## config.mk

```make
export PLATFORM = ihp-sg13g2
export DESIGN_NAME = circuit_preimage_search
export DESIGN_NICKNAME = d
export VERILOG_FILES = /design/src/rtl/circuit_preimage_search.sv
export SDC_FILE = /design/constraint.sdc
export NUM_CORES = 1
export LEC_CHECK = 0
export BUFFER_PORTS_ARGS = -buffer_cell sg13g2_buf_2
export CORE_ASPECT_RATIO = 0.75
export CORE_MARGIN = 35
export CORE_UTILIZATION = 35
export DETAILED_ROUTE_END_ITERATION = 8
export PLACE_DENSITY = 0.63
export SYNTH_ARGS = -nofsm -noshare
export SYNTH_HDL_FRONTEND = slang
export SYNTH_SLANG_ARGS = --single-unit
```

## constraint.sdc

```tcl
create_clock -name clk -period 1.6 [get_ports clk]
set_input_delay 0 -clock clk [delete_from_list [all_inputs] [get_ports clk]]
set_output_delay 0 -clock clk [all_outputs]
set_load 0.02 [all_outputs]
```

## src/rtl/circuit_preimage_search.sv

```systemverilog
// circuit_preimage_search: exhaustive 32-vector preimage search over the 5-in/5-out random-logic function
module circuit_preimage_search #(
  parameter bit FIRST_ONLY = 1'b0
) (
  input  logic       clk,
  input  logic       rst_n,
  input  logic       req_valid,
  output logic       req_ready,
  input  logic [4:0] req_target,
  output logic       rsp_valid,
  input  logic       rsp_ready,
  output logic       rsp_found,
  output logic [4:0] rsp_in,
  output logic [5:0] rsp_count,
  output logic       busy
);
  typedef enum logic [1:0] {IDLE, SEARCH, DONE} state_t;
  state_t state_q, state_d;
  logic [4:0] cand_q, cand_d, target_q, target_d, in_q, in_d, f;
  logic [5:0] count_q, count_d;
  logic found_q, found_d, match;
  // forward function evaluated on the current candidate
  always_comb begin
    f[0] = ~cand_q[0] & ~cand_q[2];
    f[1] = ~cand_q[2] & (~cand_q[1] | ~cand_q[0]);
    f[2] = ~cand_q[0] & ~cand_q[2] & ~cand_q[4];
    f[3] = 1'b1;
    f[4] = cand_q[0] | cand_q[2] | (~cand_q[3] & cand_q[4]);
  end
  assign match = f == target_q;
  // request accept, one candidate per search cycle, response hold until taken
  always_comb begin
    state_d = state_q;
    cand_d = cand_q;
    target_d = target_q;
    in_d = in_q;
    count_d = count_q;
    found_d = found_q;
    case (state_q)
      IDLE: if (req_valid) begin
        target_d = req_target;
        cand_d = 5'd0;
        count_d = 6'd0;
        found_d = 1'b0;
        in_d = 5'd0;
        state_d = SEARCH;
      end
      SEARCH: begin
        count_d = match ? count_q + 6'd1 : count_q;
        found_d = found_q | match;
        in_d = (match && !found_q) ? cand_q : in_q;
        cand_d = cand_q + 5'd1;
        state_d = (cand_q == 5'd31 || (FIRST_ONLY && match)) ? DONE : SEARCH;
      end
      DONE: state_d = rsp_ready ? IDLE : DONE;
      default: state_d = IDLE;
    endcase
  end
  // state and datapath registers, cleared asynchronously
  always_ff @(posedge clk or negedge rst_n) begin
    if (!rst_n) begin
      state_q <= IDLE;
      cand_q <= 5'd0;
      target_q <= 5'd0;
      in_q <= 5'd0;
      count_q <= 6'd0;
      found_q <= 1'b0;
    end else begin
      state_q <= state_d;
      cand_q <= cand_d;
      target_q <= target_d;
      in_q <= in_d;
      count_q <= count_d;
      found_q <= found_d;
    end
  end
  assign req_ready = state_q == IDLE;
  assign rsp_valid = state_q == DONE;
  assign busy = state_q == SEARCH;
  assign rsp_found = found_q;
  assign rsp_in = in_q;
  assign rsp_count = count_q;
endmodule

```

======== Word-level counts from Yosys, hierarchy flattened ========
Index checks and enable logic that the tools add are counted.
Widths: inputs -> output; s select.
cells by class
  add/subtract/negate cells ............... 2
  multiply operators ...................... 0
  divide/modulo/power cells ............... 0
  $lt $le $gt $ge ......................... 0
  equal/unequal tests ..................... 7
  shift operators ......................... 0
  multiplexer cells ....................... 13
  bitwise logic cells ..................... 13
  reductions and logical operators ........ 8
operator list
  cell                 number
  $pmux 5 s2           2
  $mux 6               2
  $pmux 6 s2           1
  $mux 5               2
  $add 6x1->6 const B  1
  $mux 2               3
  $pmux 2 s3           1
  $reduce_and 3->1     2
  $add 5x1->5 const B  1
  $eq 5x5->1           1
  $eq 5x5->1 const B   1
  $not 1->1            5
  $and 1x1->1          4
  $ne 2x1->1 const B   2
  $or 1x1->1           4
  $reduce_and 2->1     2
  $eq 2x1->1 const B   1
  $eq 2x2->1 const B   1
  $logic_not 2->1      1
  $ne 2x2->1 const B   1
  $pmux 1 s2           1
  $reduce_bool 2->1    1
  $logic_and 1x1->1    1
  $logic_not 1->1      1
  $mux 1               1
word-level totals
  register bits ........................... 24
  bits in latches ......................... 0
  bits in writable memories ............... 0
  ROM bits ................................ 0
  bits of input ports ..................... 9
  logic and storage cells ................. 49
  memories kept ........................... 0

======== Depth between registers and ports, before layout ========
Gate-level depths: netlist (run 1).
  depth in word-level cells ............... 7
  depth in mapped cells ................... 8
  mapped depth without buffers ............ 7

======== Least setup slack after synthesis (run 1) ========
Ideal clock, no wire load.
  kind .................................... reg2reg
  start ................................... register cand_q[0]
  end ..................................... register count_q[0] (netlist: rsp_count[0])
  arrival time ............................ 1.061 ns
  setup slack ............................. 0.424 ns
  cell stages (with the launch flop) ...... 7
  buffers on the path ..................... 1
  period minus slack after synthesis ...... 1.176 ns
  cell sequence ........................... dfrbpq_1 or3_1 a21o_1 a221oi_1 buf_2 mux2_1 inv_1
on the way
  word-level cells in the longest chain between the ends .. 6
  elaborated cells between the ends (all ways) .. 10
  classes of those cells .................. eq/ne: 2; bitwise: 7; reduce/logical: 1
RTL lines
  element                                           line        source
  from (decl)                                       19          logic [4:0] cand_q, cand_d, target_q, target_d, in_q, in_d, f;
  from (signal assigned)                            70          cand_q <= cand_d;
  $not 1->1                                         24, 25, 26
  $or 1x1->1 / $and 1x1->1 (equally long branches)  25, 24, 26
  $and 1x1->1 (on tied branches)                    25, 26
  $eq 5x5->1 *                                      30          assign match = f == target_q;
  $ne 2x1->1 (no line) *                            --
  $reduce_and 3->1 (no line) *                      --
  to (signal assigned)                              73          count_q <= count_d;
  to (decl)                                         20          logic [5:0] count_q, count_d;
Mark *: on every way between the ends. The rest lies on a longest branch, timed or not.
A chain may end at the register's enable or synchronous reset.

======== Final worst setup path (run 1) ========
  start ................................... register state_q[0]
  end ..................................... register in_q[3] (netlist: rsp_in[3])
on the way
  word-level cells in the longest chain between the ends .. 3
  elaborated cells between the ends (all ways) .. 7
  classes of those cells .................. eq/ne: 3; mux: 1; reduce/logical: 3
RTL lines
  element                                               line  source
  from (decl)                                           18    state_t state_q, state_d;
  from (signal assigned)                                69    state_q <= state_d;
  $eq 2x1->1 / $logic_not 2->1 (equally long branches)  39    case (state_q)
  $ne 2x1->1 (no line) (tied with other cells)          --
  $reduce_and 3->1 (no line)                            --
  to (signal assigned)                                  72    in_q <= in_d;
  to (decl)                                             19
Parallel ways exist; a longest one is shown, timed or not.

==> flow_metrics.tcl, run 1 <==
set metrics [dict create \
    finalWeightedCongestion 0.496 \
    ys_dominant_reg_cell "sg13g2_dfrbpq_1" \
    synthesis.nets 144 \
    fmax_mhz 753 \
    endpoint_kind "flop" \
    grt_max_degree 9 \
    rrSetupSlack_ps 270 \
    post-synth-top-count-cell "sg13g2_dfrbpq_1" \
    synth_comb_area_leader "simple AND/OR/NAND/NOR gates" \
    track_usage_pct 2.70 \
    netlist_area_um2 2320 \
    final_design_area_no_fill_um2 2690 \
    muxShareOfSynthArea_pct 8.61 \
    num-nets-final 184 \
    required_ps 1670 \
    report.final.setup_viol 0 \
    synth_simple_gate_area_share_pct 22.5 \
    synth_top_cells_by_area "sg13g2_dfrbpq_1 (51%), sg13g2_mux2_1 (8.6%), sg13g2_o21ai_1 (5.5%), sg13g2_and2_1 (4.3%), sg13g2_nand2_1 (3.8%)" \
    antenna_cell_count 0 \
    initial_utilization_pct 38.6 \
    antenna_violating_nets_post_route 0 \
    setup-tns-final_ps 0 \
    synthTopCellsByCount "sg13g2_dfrbpq_1 (24), sg13g2_o21ai_1 (14), sg13g2_nand2_1 (12)" \
    yosysUniqueCellTypes 31 \
    hold_viol_final 0 \
    post_route_cells_drive_above_1_share_pct 19.7 \
    synth.yosys.warnings 1 \
    max_cap_viol_count 0 \
    clk_transition_reported_paths_ps 40 \
    clock_tree.htree_level_count 2 \
    die_area_um2 23000 \
    rsz0062_at_grt "no" \
    fp.dieW_um 164 \
    timing.hold.worst.class "in -> async" \
    drv_slew 0 \
    first_global_vias 1095 \
    synthDominantAreaCellType "sg13g2_dfrbpq_1" \
    critical_path.startpoint_type "flop" \
    numCtsBuffers 5 \
    regToRegEndpoint "rsp_in[3]$_DFFE_PN0P_" \
    drtPass1Iterations 4 \
    dr_total_vias 1055 \
    dr.first_iter.drc_count 54 \
    timing.hold.ws_ps 49.9 \
    synth_xor_area_share_pct 0 \
    ys_seq_area_share_pct 50.7 \
    ys_seq_elements 24 \
    dp_hpwl_um 3670 \
    grt_remaining_overflow 0 \
    clock_skew_ps 3.75 \
    taps 0 \
    synth.avg_cell_area_um2 17.2 \
    io_buffers 23 \
    grt_antenna_before_repair 0 \
    drt-total-wl_um 4510 \
    final_min_period_over_clock_period_pct 83.1 \
    tritoncts "built" \
    post_cts_resize_count 0 \
    worst_slew_margin_rel_pct 91.5 \
    dpl-instance-area_um2 2510 \
    vdd_ir_drop_max_v 0.00587 \
    power_density_nw_per_um2 829 \
    core-area_um2 6010 \
    tritoncts_num_sinks 24 \
    remaining_drc_errors 0 \
    cts_root_buffer "sg13g2_buf_4" \
    r2r_start "state_q[0]$_DFFE_PN0P_" \
    timing_worst_slew_pin_value_ps 213 \
    ff2ff_path_depth 7 \
    clkLatencyLatePin_ps 190 \
    synthesis.instances 135 \
    crit_fanout 8 \
    rows 17 \
    timing_worst_setup_path_type "reg -> reg" \
    worst_ep_arrival_time_ps 1400 \
    cts.path.max_buffers 2 \
    utilization_pct 44.6 \
    period_minus_slack_ps 1330 \
    synth-compound-area-share_pct 11.7 \
    mean_number_of_vias_per_cell 6.10 \
    avgRoutedWirePerCell_um 26.1 \
    dieHeight_um 140 \
    syn_to_final_growth_pct 15.8 \
    ios 24 \
    post-synth-top-area-fraction_pct 50.7 \
    fanout_violations 0 \
    leakage_nw 222 \
    outcome "completed" \
    first_pass_grt_wire_length_um 6960 \
]
-- report_power, final --
part	internal (mW)	switching (mW)
Combinational	0.349	0.377
Clock	0.115	0.122
Sequential	1.12	0.147
-- cell usage in the layout, fill, tap and decap left out --
| cell type | n |
|---|---|
| sg13g2_inv_1 | 10 |
| sg13g2_and4_1 | 2 |
| sg13g2_nor2b_2 | 1 |
| sg13g2_and3_1 | 1 |
| sg13g2_or2_2 | 1 |
| sg13g2_inv_4 | 1 |
| sg13g2_buf_4 | 5 |
| sg13g2_nor2b_1 | 3 |
| sg13g2_a21oi_1 | 1 |
| sg13g2_a22oi_1 | 5 |
| sg13g2_nand4_1 | 1 |
| sg13g2_a21oi_2 | 1 |
| sg13g2_a21o_1 | 4 |
| sg13g2_or2_1 | 4 |
| sg13g2_nand2b_2 | 1 |
| sg13g2_and2_1 | 11 |
| sg13g2_dlygate4sd3_1 | 6 |
| sg13g2_mux2_1 | 11 |
| sg13g2_nand3_1 | 7 |
| sg13g2_dfrbpq_1 | 24 |
| sg13g2_nand3b_1 | 1 |
| sg13g2_nand2_1 | 12 |
| sg13g2_or3_1 | 2 |
| sg13g2_nor3_1 | 1 |
| sg13g2_nand2b_1 | 3 |
| sg13g2_a221oi_1 | 1 |
| sg13g2_buf_2 | 23 |
| sg13g2_inv_2 | 1 |
| sg13g2_o21ai_1 | 14 |
| sg13g2_buf_1 | 9 |
| sg13g2_nor2_1 | 6 |
-- worst max path at each step --
stage | slack [ps] | endpoint | depth (start not counted) | from
global placement | 350 | rsp_in[0]$_DFFE_PN0P_ | 7 | cand_q[2]$_DFFE_PN0P_
CTS | 280 | rsp_in[3]$_DFFE_PN0P_ | 7 | state_q[0]$_DFFE_PN0P_
floorplan | 420 | rsp_count[0]$_DFFE_PN0P_ | 6 | cand_q[0]$_DFFE_PN0P_
detailed placement | 300 | rsp_in[3]$_DFFE_PN0P_ | 7 | state_q[0]$_DFFE_PN0P_
finish | 270 | rsp_in[3]$_DFFE_PN0P_ | 7 | state_q[0]$_DFFE_PN0P_
global route | 180 | rsp_in[3]$_DFFE_PN0P_ | 7 | state_q[0]$_DFFE_PN0P_
-- worst max-delay path, cell delays in order, from the launching register on --
cell and delay [ps]:
sg13g2_dfrbpq_1 250, sg13g2_nand2_1 130, sg13g2_inv_2 100, sg13g2_nand4_1 120, sg13g2_a221oi_1 130, sg13g2_buf_1 190
sg13g2_nand2b_2 120, sg13g2_mux2_1 160
-- metal layers --
metal   up-vias  wire length (um)  part of all wire [%]  global-route usage [%]
Metal5        -                 0                     0                       0
Metal4        0                61                   1.4                       0
Metal3       18              2210                    49                    4.87
Metal2      481              2240                    50                    6.02
Metal1      556                 -                     -                       -
-- repair_timing --
item | CTS | global route
setup buffers | 0 | 0
hold buffers | 5 | 1
endpoints found under the hold margin | 5 | 1
-- flip-flops by register name (all words and copies together) (netlist names) --
signal / cells
rsp_count: 6
cand_q: 5
rsp_in: 5
target_q: 5
state_q: 2
rsp_found: 1
-- cell type report --
| class | instances | area (um2) |
|---|---|---|
| fillers | 367 | 3330 |
| multi-input cells | 94 | 992 |
| inverters | 12 | 72.6 |
| flip-flops and latches | 24 | 1180 |
| repair buffers | 38 | 372 |
| clock buffers | 5 | 72.6 |
-- stage by stage --
step | cells | total power, mW | setup slack (ps)
final | 173 | 2.23 | 271
after global routing | 173 | 2.36 | 178
after CTS | 172 | 2.25 | 284
after detailed placement | 162 | 2.00 | 302
after global placement | 162 | 1.98 | 352
after floorplan | 135 | 1.80 | 424
-- cells by family after synthesis --
family	after synthesis
and+or+nand+nor	57
AOI/OAI and AO/OA	26
DFF	24
buffers and inverters	17
muxes	11
Note: power is estimated with default switching activity, not from simulation.
==> run 2: changes to the inputs <==
clock period = 1.3 ns   (was 1.6 ns; I/O delays follow)
==> run 2 against run 1 <==
  * Largest power group unchanged
  * Global-route usage hardly changed
  * Largest cell class unchanged
  * Critical path type unchanged
  * Hold slack worse by 43 ps
  * Combinational power is 26% higher
==> flow_metrics.tcl, run 2 (synthesis results as in run 1) <==
set metrics [dict create \
    regToRegEndpoint "rsp_count[4]$_DFFE_PN0P_" \
    period_minus_slack_ps 1200 \
    cts.path.max_buffers 2 \
    dp_hpwl_um 3540 \
    worstPathCellList "or3_1 -> a21o_1 -> a221oi_1 -> buf_1 -> and4_1 -> a21o_1" \
    p_clk_share_pct 10.6 \
    p_int_mw 1.95 \
    crit_path_max_incr_delay_ps 220 \
    core-area_um2 6010 \
    power.combinational.fraction_pct 33.3 \
    endpoint_kind "flop" \
    netSwitchingPower_mw 0.782 \
    dr_total_vias 1030 \
    sw_frac_of_total_pct 28.6 \
    drtPass1Iterations 4 \
    post_route_cells_drive_above_1_share_pct 20.6 \
    tritoncts_num_sinks 24 \
    avgRoutedWirePerCell_um 25.1 \
    outcome "completed" \
    first_pass_grt_wire_length_um 6800 \
    drv_slew 0 \
    multi_input_comb_area_um2 992 \
    critical-path-slowest-cell "sg13g2_dfrbpq_1" \
    antenna_violating_nets_post_route 0 \
    track_usage_pct 2.68 \
    io_buffers 23 \
    crit_fanout 7 \
    fmax_mhz 832 \
    die_area_um2 23000 \
    critical_path.startpoint_type "flop" \
    cts_root_buffer "sg13g2_buf_4" \
    drt-total-wl_um 4400 \
    mean_number_of_vias_per_cell 5.89 \
    antenna_cell_count 0 \
    grt_max_degree 9 \
    totalPowerFinal_mw 2.74 \
    path_delay_family "simple AND/OR/NAND/NOR gates" \
    timing.hold.worst.class "in -> reg" \
    fillerInstances 360 \
    fanout_violations 0 \
    final_min_period_over_clock_period_pct 92.5 \
    rsz0062_at_grt "no" \
    report.final.setup_viol 0 \
    taps 0 \
    most_common_cell_after_layout_fill_and_taps_aside "sg13g2_buf_2" \
    setup-tns-final_ps 0 \
    worst_slew_margin_rel_pct 90.6 \
    grt_antenna_before_repair 0 \
    tritoncts "built" \
    num-nets-final 186 \
    dieHeight_um 140 \
    hold_depth 2 \
    max_cap_viol_count 0 \
    required_ps 1380 \
    ff2ff_path_depth 6 \
    syn_to_final_growth_pct 16.2 \
    sequentialPowerShare_pct 56.1 \
    critPathLaunch "cand_q[2]$_DFFE_PN0P_" \
    hold-path-endpoint "target_q[2]$_DFFE_PN0P_" \
    power_density_nw_per_um2 1020 \
    r2r_start "cand_q[2]$_DFFE_PN0P_" \
    first_global_vias 1113 \
    leakage_nw 224 \
    worstPathBufferInverterCount 1 \
    rrSetupSlack_ps 100 \
    grt_remaining_overflow 0 \
    remaining_drc_errors 0 \
    hold_viol_final 0 \
    finalWeightedCongestion 0.494 \
    clock_skew_ps 2.57 \
    cp_common_cell "sg13g2_a21o_1" \
    largest_register_ffs 6 \
    clk_transition_reported_paths_ps 40 \
    initial_utilization_pct 38.6 \
    seqCellArea_um2 1180 \
    timing_worst_slew_pin_value_ps 235 \
    timing_worst_setup_path_type "reg -> reg" \
    clock_tree.htree_level_count 2 \
    min_delay_startpoint "req_target[2]" \
    clkLatencyLatePin_ps 190 \
    dr.first_iter.drc_count 29 \
    fp.dieW_um 164 \
    final_cell_mix "sg13g2_buf_2 (25), sg13g2_dfrbpq_1 (24), sg13g2_o21ai_1 (14), sg13g2_nand2_1 (12)" \
    numCtsBuffers 5 \
    rows 17 \
    ios 24 \
    vdd_ir_drop_max_v 0.00687 \
    worst_ep_arrival_time_ps 1280 \
]
[run 2: area by class of cell]
cell class	instances	share of cell area, %
sequential	24	43.6
clock buffer	5	2.69
inverter	12	2.69
timing repair buffer	40	14.1
multi-input combinational	94	36.8
[run 2: how the worst max path moves through the flow]
stage,endpoint,slack [ps],cells past startpoint
after floorplan,rsp_count[0]$_DFFE_PN0P_,120,6
after global placement,rsp_in[2]$_DFFE_PN0P_,120,8
after detailed placement,rsp_in[2]$_DFFE_PN0P_,100,6
after CTS,rsp_in[2]$_DFFE_PN0P_,90,6
after global routing,rsp_count[4]$_DFFE_PN0P_,30,6
final,rsp_count[4]$_DFFE_PN0P_,100,6
[run 2: through the flow]
stage / instances / util (%) / hold WS, ps / instance area [um2] / worst slack [ps]
after floorplan: 135 / - / 97.0 / 2320 / 124
after global placement: 165 / 42.2 / 190 / 2540 / 125
after detailed placement: 165 / 42.2 / 191 / 2540 / 95.7
after CTS: 174 / 44.5 / 0.389 / 2680 / 88.6
after global routing: 175 / 44.8 / 4.49 / 2690 / 28.4
final: 175 / 44.8 / 6.43 / 2690 / 98.0
[run 2: power groups by stage]
stage	clock network (mW)	registers (mW)	logic [mW]
global route	0.325	1.57	1.02
global placement	0	1.54	0.898
detailed placement	0	1.55	0.915
finish	0.289	1.53	0.912
floorplan	0	1.57	0.641
CTS	0.299	1.54	0.927
[run 2: per-layer routing]
layer	vias to the layer above	wire length (um)	GRT usage, %
Metal3	6	2250	5.13
Metal1	562	-	-
Metal4	0	31	0
Metal5	-	0	0
Metal2	462	2120	5.59
[run 2: timing repair]
| action | in CTS | in global routing |
|---|---|---|
| endpoints found under the setup margin | 0 | 4 |
| gates resized for setup | 0 | 1 |
| hold endpoints to repair | 4 | 1 |
| setup buffers | 0 | 0 |
| hold buffers | 4 | 1 |
==> run 3: changes to the inputs <==
clock period = 1.4 ns   (was 1.3 ns; I/O delays follow)
==> run 3 against run 2 <==
  * Clock power is 8.7% lower
  * Highest routed layer is now Metal5
  * Largest power group unchanged
  * Via count is 1.6% higher
  * Critical endpoint unchanged
  * Global-route usage hardly changed
  * Maximum frequency is 4.0% lower
==> flow_metrics.tcl, run 3 (synthesis results as in run 1) <==
set metrics [dict create \
    dp_hpwl_um 3650 \
    antenna_cell_count 0 \
    final_min_period_over_clock_period_pct 89.4 \
    rows 17 \
    regToRegEndpoint "rsp_count[4]$_DFFE_PN0P_" \
    setup-tns-final_ps 0 \
    first_pass_grt_wire_length_um 7010 \
    min_delay_startpoint "req_target[4]" \
    fmax_mhz 799 \
    clkLatencyLatePin_ps 190 \
    r2r_start "state_q[0]$_DFFE_PN0P_" \
    mean_number_of_vias_per_cell 6.05 \
    rsz0062_at_grt "no" \
    drt-total-wl_um 4500 \
    fp.dieW_um 164 \
    multi_input_comb_area_um2 996 \
    rrSetupSlack_ps 150 \
    grt_max_degree 9 \
    path_delay_family "simple AND/OR/NAND/NOR gates" \
    dr.first_iter.drc_count 58 \
    worst_slew_margin_rel_pct 90.8 \
    critical-path-slowest-cell "sg13g2_dfrbpq_1" \
    core-area_um2 6010 \
    vdd_ir_drop_max_v 0.00841 \
    post_route_cells_drive_above_1_share_pct 20.8 \
    dieHeight_um 140 \
    seqCellArea_um2 1180 \
    avgRoutedWirePerCell_um 26.0 \
    taps 0 \
    crit_path_max_incr_delay_ps 260 \
    leakage_nw 220 \
    dr_total_vias 1046 \
    die_area_um2 23000 \
    clk_transition_reported_paths_ps 40 \
    clock_tree.htree_level_count 2 \
    endpoint_kind "flop" \
    required_ps 1470 \
    hold_depth 2 \
    numCtsBuffers 5 \
    timing_worst_slew_pin_value_ps 230 \
    io_buffers 23 \
    worst_ep_arrival_time_ps 1320 \
    report.final.setup_viol 0 \
    fillerInstances 373 \
    ios 24 \
    tritoncts_num_sinks 24 \
    clock_skew_ps 4.65 \
    antenna_violating_nets_post_route 0 \
    tritoncts "built" \
    critical_path.startpoint_type "flop" \
    worstPathCellList "nand2_2 -> inv_2 -> nand4_1 -> a221oi_1 -> buf_1 -> and4_1 -> a21o_1" \
    power_density_nw_per_um2 949 \
    dp_worst_setup_slack_ps 89.3 \
    hold-path-endpoint "target_q[4]$_DFFE_PN0P_" \
    initial_utilization_pct 38.6 \
    period_minus_slack_ps 1250 \
    worstPathBufferInverterCount 2 \
    timing.hold.worst.class "in -> reg" \
    max_cap_viol_count 0 \
    first_global_vias 1089 \
    cts_root_buffer "sg13g2_buf_4" \
    track_usage_pct 2.70 \
    grt_antenna_before_repair 0 \
    drv_slew 0 \
    outcome "completed" \
    numPlacedInstances 164 \
    final_cell_mix "sg13g2_dfrbpq_1 (24), sg13g2_buf_2 (24), sg13g2_o21ai_1 (14)" \
    ff2ff_path_depth 7 \
    remaining_drc_errors 0 \
    syn_to_final_growth_pct 15.3 \
    num-nets-final 184 \
    timing_worst_setup_path_type "reg -> reg" \
    largest_register_ffs 6 \
    fanout_violations 0 \
    hold_viol_final 0 \
    cts.path.max_buffers 2 \
    finalWeightedCongestion 0.494 \
    final_cells 173 \
    fin_ws_ps 148 \
    grt_remaining_overflow 0 \
    crit_fanout 8 \
    drtPass1Iterations 4 \
]
run 3: cell count changes in the layout (fill, tap and decap cells not counted), sizes merged:
cell,delta
buf,-1
dlygate4sd3,-1
run 3: routing by layer:
layer	up-vias	global-route usage, %	routed length [um]
Metal2	465	6.03	2200
Metal5	-	0	24
Metal3	22	4.87	2180
Metal4	4	0	95
Metal1	555	-	-
run 3: worst max-delay path by stage:
stage | from | end | depth (start not counted)
finish | state_q[0]$_DFFE_PN0P_ | rsp_count[4]$_DFFE_PN0P_ | 7
floorplan | cand_q[0]$_DFFE_PN0P_ | rsp_count[0]$_DFFE_PN0P_ | 6
detailed placement | state_q[0]$_DFFE_PN0P_ | rsp_in[3]$_DFFE_PN0P_ | 7
global route | state_q[0]$_DFFE_PN0P_ | rsp_count[4]$_DFFE_PN0P_ | 7
global placement | state_q[0]$_DFFE_PN0P_ | rsp_in[0]$_DFFE_PN0P_ | 7
CTS | state_q[0]$_DFFE_PN0P_ | rsp_in[3]$_DFFE_PN0P_ | 7
run 3: where the power goes:
group	switching (mW)	total [mW]	internal, mW
registers	0.166	1.44	1.27
clock network	0.133	0.264	0.131
logic	0.430	0.831	0.400
run 3: timing repair:
action	in CTS	in global routing
gates resized for setup	0	2
setup buffers	0	0
setup endpoints to repair	0	6
hold buffers	4	0
endpoints found under the hold margin	4	0
run 3: final cells by class:
| cell class | count | area share, % |
|---|---|---|
| Clock buffer | 5 | 2.72 |
| Sequential cell | 24 | 44.0 |
| Inverter | 12 | 2.72 |
| Multi-Input combinational cell | 94 | 37.3 |
| Timing Repair Buffer | 38 | 13.3 |
run 3: through the flow:
| stage | instance area (um2) | power, mW | hold slack, ps | util (%) |
|---|---|---|---|---|
| detailed placement | 2530 | 2.29 | 191 | 42.1 |
| finish | 2670 | 2.54 | 4.21 | 44.4 |
| global placement | 2530 | 2.26 | 191 | 42.1 |
| global route | 2670 | 2.70 | 1.56 | 44.4 |
| CTS | 2670 | 2.56 | 2.59 | 44.3 |
| floorplan | 2320 | 2.05 | 97.0 | - |
